## config.mk

```make
export PLATFORM = ihp-sg13g2
export DESIGN_NAME = data_memory_responder_flat
export DESIGN_NICKNAME = d
export VERILOG_FILES = /design/src/rtl/data_memory_responder_if.sv /design/src/rtl/data_memory_responder.sv /design/src/flat_wrapper.sv
export SDC_FILE = /design/constraint.sdc
export NUM_CORES = 2
export LEC_CHECK = 0
export BUFFER_PORTS_ARGS = -buffer_cell sg13g2_buf_2
export CAP_MARGIN = 20
export CORE_MARGIN = 22
export CORE_UTILIZATION = 45
export CTS_BUF_LIST = sg13g2_buf_16
export DETAILED_ROUTE_END_ITERATION = 10
export PLACE_DENSITY_LB_ADDON = 0.05
export SYNTH_ARGS = -nofsm -noshare
export SYNTH_HDL_FRONTEND = slang
export SYNTH_SLANG_ARGS = --single-unit
```

## constraint.sdc

```tcl
create_clock -name i_clk -period 56.4 [get_ports i_clk]
set_input_delay 11.28 -clock i_clk [delete_from_list [all_inputs] [get_ports i_clk]]
set_output_delay 11.28 -clock i_clk [all_outputs]
set_load 0.005 [all_outputs]
```

## src/rtl/data_memory_responder_if.sv

```systemverilog
// CPU <-> data-memory handshake bundle: request/address/data from the cpu,
// load data and busywait stall back from the memory responder.
interface data_memory_responder_if #(
  parameter int ADDR_W = 8,
  parameter int DATA_W = 8
);
  logic              read;
  logic              write;
  logic [ADDR_W-1:0] address;
  logic [DATA_W-1:0] writedata;
  logic [DATA_W-1:0] readdata;
  logic              busywait;

  modport master (
    output read, write, address, writedata,
    input  readdata, busywait
  );

  modport slave (
    input  read, write, address, writedata,
    output readdata, busywait
  );
endinterface

```

## src/rtl/data_memory_responder.sv

```systemverilog
// Data-memory responder: stalls every accepted request for LATENCY+1 edges, then
// completes it. Optional access counters via macro DMEM_ACCESS_STATS_EN.
module data_memory_responder #(
  parameter int ADDR_W  = 8,
  parameter int DATA_W  = 8,
  parameter int LATENCY = 5
) (
  input  logic                    i_clk,
  input  logic                    i_rst,
  data_memory_responder_if.slave  mem_bus
`ifdef DMEM_ACCESS_STATS_EN
  ,
  output logic [15:0]             o_rd_count,
  output logic [15:0]             o_wr_count
`endif
);

  localparam int         DEPTH    = 2 ** ADDR_W;
  localparam logic [7:0] CNT_INIT = 8'(LATENCY - 1);

  typedef enum logic [1:0] {
    IDLE   = 2'd0,
    ACCESS = 2'd1,
    DONE   = 2'd2
  } state_t;

  state_t            r_state;
  state_t            w_state_next;
  logic              w_valid_req;
  logic              w_accept;
  logic              w_complete;
  logic              w_busywait;
  logic [7:0]        r_cnt;
  logic [ADDR_W-1:0] r_addr;
  logic [DATA_W-1:0] r_data;
  logic              r_op_write;
  logic [DATA_W-1:0] r_readdata;
  logic [DATA_W-1:0] r_mem [DEPTH];

  // State register
  always_ff @(posedge i_clk or posedge i_rst) begin
    if (i_rst) begin
      r_state <= IDLE;
    end else begin
      r_state <= w_state_next;
    end
  end

  // Next-state and stall decode; DONE deliberately ignores a still-held request
  always_comb begin
    w_state_next = r_state;
    w_busywait   = 1'b0;
    w_accept     = 1'b0;
    w_complete   = 1'b0;
    w_valid_req  = mem_bus.read ^ mem_bus.write;
    case (r_state)
      IDLE: begin
        w_busywait = w_valid_req;
        if (w_valid_req) begin
          w_accept     = 1'b1;
          w_state_next = ACCESS;
        end else begin
          w_state_next = IDLE;
        end
      end
      ACCESS: begin
        w_busywait = 1'b1;
        if (r_cnt == 8'd0) begin
          w_complete   = 1'b1;
          w_state_next = DONE;
        end else begin
          w_state_next = ACCESS;
        end
      end
      DONE: begin
        w_busywait   = 1'b0;
        w_state_next = IDLE;
      end
      default: begin
        w_busywait   = 1'b0;
        w_state_next = IDLE;
      end
    endcase
  end

  // Stall is forced low while reset is asserted so an aborted access releases at once
  assign mem_bus.busywait = w_busywait & ~i_rst;
  assign mem_bus.readdata = r_readdata;

  // Request latch, latency counter and load data
  always_ff @(posedge i_clk or posedge i_rst) begin
    if (i_rst) begin
      r_cnt      <= 8'd0;
      r_addr     <= '0;
      r_data     <= '0;
      r_op_write <= 1'b0;
      r_readdata <= '0;
    end else begin
      if (w_accept) begin
        r_addr     <= mem_bus.address;
        r_data     <= mem_bus.writedata;
        r_op_write <= mem_bus.write;
        r_cnt      <= CNT_INIT;
      end else if ((r_state == ACCESS) && (r_cnt != 8'd0)) begin
        r_cnt <= r_cnt - 8'd1;
      end
      if (w_complete && !r_op_write) begin
        r_readdata <= r_mem[r_addr];
      end
    end
  end

  // Storage array, fully cleared by reset
  always_ff @(posedge i_clk or posedge i_rst) begin
    if (i_rst) begin
      for (int i = 0; i < DEPTH; i++) begin
        r_mem[i] <= '0;
      end
    end else begin
      if (w_complete && r_op_write) begin
        r_mem[r_addr] <= r_data;
      end
    end
  end

`ifdef DMEM_ACCESS_STATS_EN
  logic [15:0] r_rd_count;
  logic [15:0] r_wr_count;

  // Saturating completion counters
  always_ff @(posedge i_clk or posedge i_rst) begin
    if (i_rst) begin
      r_rd_count <= 16'd0;
      r_wr_count <= 16'd0;
    end else begin
      if (w_complete && !r_op_write && (r_rd_count != 16'hFFFF)) begin
        r_rd_count <= r_rd_count + 16'd1;
      end
      if (w_complete && r_op_write && (r_wr_count != 16'hFFFF)) begin
        r_wr_count <= r_wr_count + 16'd1;
      end
    end
  end

  assign o_rd_count = r_rd_count;
  assign o_wr_count = r_wr_count;
`endif

endmodule

```

## src/flat_wrapper.sv

```systemverilog
// flat-port wrapper written by rule: the top's interface ports become plain ports
module data_memory_responder_flat 
#(
  parameter int ADDR_W  = 8,
  parameter int DATA_W  = 8,
  parameter int LATENCY = 5
)
  (i_clk, i_rst, mem_bus_read, mem_bus_write, mem_bus_address, mem_bus_writedata, mem_bus_readdata, mem_bus_busywait);
  data_memory_responder_if #(.ADDR_W(ADDR_W), .DATA_W(DATA_W)) mem_bus_i ();
  input  logic i_clk;
  input  logic i_rst;
  input wire logic [$bits(mem_bus_i.read)-1:0] mem_bus_read;
  input wire logic [$bits(mem_bus_i.write)-1:0] mem_bus_write;
  input wire logic [$bits(mem_bus_i.address)-1:0] mem_bus_address;
  input wire logic [$bits(mem_bus_i.writedata)-1:0] mem_bus_writedata;
  output wire logic [$bits(mem_bus_i.readdata)-1:0] mem_bus_readdata;
  output wire logic [$bits(mem_bus_i.busywait)-1:0] mem_bus_busywait;
  assign mem_bus_i.read = mem_bus_read;
  assign mem_bus_i.write = mem_bus_write;
  assign mem_bus_i.address = mem_bus_address;
  assign mem_bus_i.writedata = mem_bus_writedata;
  assign mem_bus_readdata = mem_bus_i.readdata;
  assign mem_bus_busywait = mem_bus_i.busywait;
  data_memory_responder #(.ADDR_W(ADDR_W), .DATA_W(DATA_W), .LATENCY(LATENCY)) u_core (.i_clk(i_clk), .i_rst(i_rst), .mem_bus(mem_bus_i));
endmodule
```

=== Word level (Yosys, flattened, before mapping) ===
Cells that the tools add are included.

* Muxes and demuxes: 16
* Bitwise gates (word level): 4
* Reduce and logical (&&, ||, !) cells: 9
* Magnitude comparators: 2
* Add/subtract/negate cells: 1
* Equal/unequal tests: 1

{| class="wikitable"
|+ Operators by type and width
! cell !! count
|-
| $bwmux 2048 || 1
|-
| $bmux 8 s8 || 1
|-
| $demux 8 s8 || 1
|-
| $mux 8 || 5
|-
| $ge 9x9->1 const B || 1
|-
| $lt 9x1->1 const B || 1
|-
| $not 8->9 || 1
|-
| $logic_not 8->1 || 1
|-
| $reduce_bool 8->1 || 1
|-
| $sub 8x1->8 const B || 1
|-
| $mux 1 || 5
|-
| $logic_and 1x1->1 || 4
|-
| $pmux 2 s2 || 1
|-
| $eq 2x1->1 const B || 1
|-
| $logic_not 2->1 || 1
|-
| $mux 2 || 1
|-
| $pmux 1 s2 || 1
|-
| $reduce_bool 2->1 || 1
|-
| $and 1x1->1 || 1
|-
| $logic_not 1->1 || 1
|-
| $not 1->1 || 1
|-
| $xor 1x1->1 || 1
|}

* Input port bits: 20
* Logic and storage cells: 295
* Bits in registers: 2,083
* Output and inout port bits: 9

=== Depth between registers and ports, before layout ===
* Depth in word-level cells: 6
* Depth in mapped cells: 13
* Mapped depth without buffers: 8

=== Least setup slack after synthesis ===
No wires, ideal clock.

* Kind: input-to-output
* From: in mem_bus_read
* To: out mem_bus_busywait
* Setup slack: 33.286 ns
* Buffers on the path: 2
* Arrival time: 11.834 ns
* Data required time: 45.120 ns
* Stages: 5
* Path through: xor2_1 -> nand2_1 -> buf_1 -> buf_1 -> a21oi_1

* Longest elaborated chain between the ends: 3

{| class="wikitable"
|+ RTL lines
! what !! line !! source
|-
| start, declared || flat_wrapper.sv:12 || <nowiki>input wire logic [$bits(mem_bus_i.read)-1:0] mem_bus_read;</nowiki>
|-
| $xor 1x1->1 || data_memory_responder.sv:55 || <nowiki>w_valid_req = mem_bus.read ^ mem_bus.write;</nowiki>
|-
| $pmux 1 s2 || data_memory_responder.sv:56 || <nowiki>case (r_state)</nowiki>
|-
| $and 1x1->1 || data_memory_responder.sv:87 || <nowiki>assign mem_bus.busywait = w_busywait & ~i_rst;</nowiki>
|-
| end, declared || flat_wrapper.sv:17 || <nowiki>output wire logic [$bits(mem_bus_i.busywait)-1:0] mem_bus_busywait;</nowiki>
|}

Every way passes these cells.

=== Worst setup path after layout ===
Same ends and word-level chain as after synthesis.

==> results.py <==
metrics = {
    "sta": {
        "hold_slack_ns": 0.294,
        "timing.final.ws_setup_ns": 32.87,
        "period_needed_ns": 23.53,
        "report.final.slew_viol_count": 0,
        "setup_violations": 0,
        "rsz0062_at_grt": "false",
        "worstMarginPinSlew_ns": 1.25,
        "timing.final.crit_share_pct": 41.7,
        "max_freq_mhz": 42.5,
        "finalHoldViolations": 0,
        "drv_fanout": 2,
        "setup_tns_ns": 0,
        "skew_ns": 0.0213,
        "relSlewSlack_pct": 50.0,
    },
    "setup_path": {
        "crit_arrival_ns": 12.25,
        "path_cells": "buf_2, xor2_1, nand2_1, a21oi_1, buf_2",
        "crit_type": "input pin to output pin",
        "required_ns": 45.12,
        "critPathSlowestCell": "nand2_1",
        "path_common_cell": "buf_2",
        "max_stage_delay_ns": 0.48,
        "start_kind": "input pin",
        "critPathBufInv": 2,
        "endpoint_kind": "output pin",
        "cp_top_family": "simple AND/OR/NAND/NOR gates",
        "crit_path_max_fanout": 6,
    },
    "clocking": {
        "cts_resized": 0,
        "h-tree-depth": 6,
        "clock_sinks": 2083,
        "clk_root_buffer_cell": "buf_16",
        "clk_pin_slew_ns": 0.02,
        "cts_buffers": 342,
        "cts_tree": "built",
        "cts_buffer_depth": 4,
        "cts_hold_buffers": 0,
        "cts_setup_buffers": 0,
        "clock_latency_ns": 0.48,
    },
    "synth": {
        "netlist_instances": 6668,
        "ys_ff_latch": 2083,
        "yosys.area.top_type_share_pct": 56.4,
        "synth_top_flop_cell": "dfrbpq_1",
        "synth_nets": 6688,
        "synth_xor_area_share_pct": 0.0401,
        "synth-compound-area-share_pct": 2.32,
        "avgSynthCellArea_um2": 27.1,
        "netlist_area_mm2": 0.181,
        "muxShareOfSynthArea_pct": 31.2,
        "synth_comb_area_leader": "multiplexers",
        "ys.warnings.count": 1,
        "synth_cell_types": 37,
        "yosysTopAreaCell": "dfrbpq_1",
        "synth_seq_area_share_pct": 56.4,
        "yosys.area_share.simple_pct": 3.86,
        "synth_area_leaders": "dfrbpq_1 56%, mux2_1 21%, mux4_1 10%, buf_8 2.3%, buf_4 1.5%",
    },
    "cells_and_area": {
        "multi_input_area_mm2": 0.0677,
        "drive_gt1_share_pct": 7.86,
        "nets": 7296,
        "nFillCells": 20800,
        "finish.instance_area_mm2": 0.194,
        "seq_area_mm2": 0.102,
        "fin_util_pct": 48.5,
        "syn2layout_area_growth_pct": 7.24,
    },
    "pwr": {
        "p_leak_uw": 14.3,
        "p_per_area_mw_per_mm2": 17.7,
        "power_frac_comb_pct": 0.7,
        "p_int_uw": 2930,
        "power.share.clock_pct": 41.0,
        "power_frac_seq_pct": 58.3,
        "swShare_pct": 14.3,
        "peakVddDrop_v": 0.000602,
        "p_sw_uw": 491,
    },
    "placement": {
        "hpwl_um": 307000,
        "io_buffers": 28,
        "pre_cts_ws_ns": 32.83,
        "dpl_cell_area_mm2": 0.178,
        "place.gp.congestion": 0.467,
    },
    "drt": {
        "drcViolationCount": 0,
        "wl_metal4_um": 7590,
        "wl_metal3_um": 205000,
        "top_layer_used": "Metal5",
        "first_iter_violations": 2690,
        "vias_per_cell": 7.75,
        "wire_per_inst_um": 57.3,
        "antenna_left": 0,
        "num_vias": 56600,
        "first_pass_iters": 5,
        "wl_um": 418000,
        "wirelength_metal2_um": 205000,
    },
    "status": {
        "violations": "fanout limit",
        "status": "finished, violations left",
    },
    "die": {
        "die_h_um": 678,
        "start_util_pct": 45.2,
        "num_tap_cells": 0,
        "core-area_mm2": 0.400,
        "die_w_um": 678,
        "ioPinCount": 29,
        "design.die.area_mm2": 0.460,
        "rows": 167,
    },
    "grt": {
        "grt_max_degree": 17,
        "grt_usage_pct": 11.4,
        "overflow": 0,
        "grt_pass1_vias": 62900,
        "grt_pass1_wl_um": 584000,
        "grt_antenna_before_repair": 8,
    },
    "min_path": {
        "hold_class": "flip-flop to flip-flop",
    },
    "flow_run": {
        "cap_violations": 0,
    },
}
## power groups by stage
| stage | sequential [uW] | clock (uW) | combinational [uW] |
|---|---|---|---|
| after detailed placement | 2020 | 0 | 25.6 |
| after global routing | 2000 | 1450 | 28.0 |
| after global placement | 2020 | 0 | 25.1 |
| after floorplan | 2240 | 0 | 14.6 |
| after CTS | 2000 | 1400 | 25.7 |
| final | 2000 | 1410 | 25.6 |
## path summary, 6_finish.rpt
check                            startpoint                          to  slack (ns)  cells past startpoint
setup / recovery               mem_bus_read            mem_bus_busywait       32.87                      5
min in group asynchronous             i_rst           u_core.r_op_write       11.09                      2
hold / removal              u_core.r_cnt[7]             u_core.r_cnt[7]        0.29                      1
hold reg to reg             u_core.r_cnt[7]             u_core.r_cnt[7]        0.29                      1
max in group asynchronous             i_rst          u_core.r_mem[1009]       42.30                     14
setup reg to reg           u_core.r_addr[0]  u_core.mem_bus.readdata[7]       51.02                     17
## per-stage QoR
stage,total power (uW),instances
floorplan,2250,6668
global placement,2040,6931
detailed placement,2040,6931
CTS,3420,7289
global route,3480,7291
finish,3430,7295
## cells in the final DEF, fill, tap and decap left out, drive strengths merged, types with 2 or more instances in the layout
cell,netlist,final
a21o,6,6
a21oi,68,68
a221oi,30,30
a22oi,133,133
and2,15,15
and3,4,4
and4,4,4
antennanp,0,5
buf,807,1429
dfrbpq,2083,2083
inv,13,13
mux2,2101,2101
mux4,480,480
nand2,95,95
nand2b,170,170
nand3,60,60
nand3b,3,3
nand4,28,28
nor2,310,310
nor2b,19,19
nor3,17,17
nor4,13,13
o21ai,179,179
or2,22,22
or3,2,2
xor2,4,4
## registers in the layout (all words and copies together) (netlist names)
signal                   flops
u_core.r_cnt                 8
u_core.r_op_write            1
u_core.r_mem              2048
u_core.mem_bus.readdata      8
u_core.r_state               2
u_core.r_addr                8
u_core.r_data                8
## layout make-up
class / count / area share, %
Sequential cell: 2083 / 52.6
Multi-Input combinational cell: 3765 / 34.9
Clock buffer: 358 / 8.38
Timing Repair Buffer: 1071 / 4.05
Inverter: 13 / 0.0365
Antenna cell: 5 / 0.0140
## synthesized netlist by cell type, types with 4 or more instances
cell	instances
and2_1	15
nand3_1	60
or2_2	7
nor3_1	17
a21o_1	6
nor2b_1	18
inv_1	13
and3_1	4
nor2_2	157
buf_2	134
nand2b_1	169
a21oi_1	68
o21ai_1	179
nor2_1	153
and4_1	4
buf_4	191
nand2_1	78
a221oi_1	30
xor2_1	4
buf_16	17
a22oi_1	133
dfrbpq_1	2083
nand2_2	17
nor4_1	12
buf_8	177
nand4_1	28
mux4_1	480
buf_1	288
or2_1	15
mux2_1	2101
## cells by family (layout without fill, tap and decap cells)
kind of cell	count (synthesis)	in the layout
compound gates	416	416
xor+xnor	5	5
buf+inv	820	1442
flops	2083	2083
mux	2581	2581
other cells	0	5
simple gates	763	763
## layer usage
metal / track usage [%] / vias up
Metal4: 0.348 / 16
Metal5: 0.00871 / -
Metal1: - / 27700
Metal3: 20.3 / 679
Metal2: 25.4 / 28200
(Power assumes the default switching activity.)
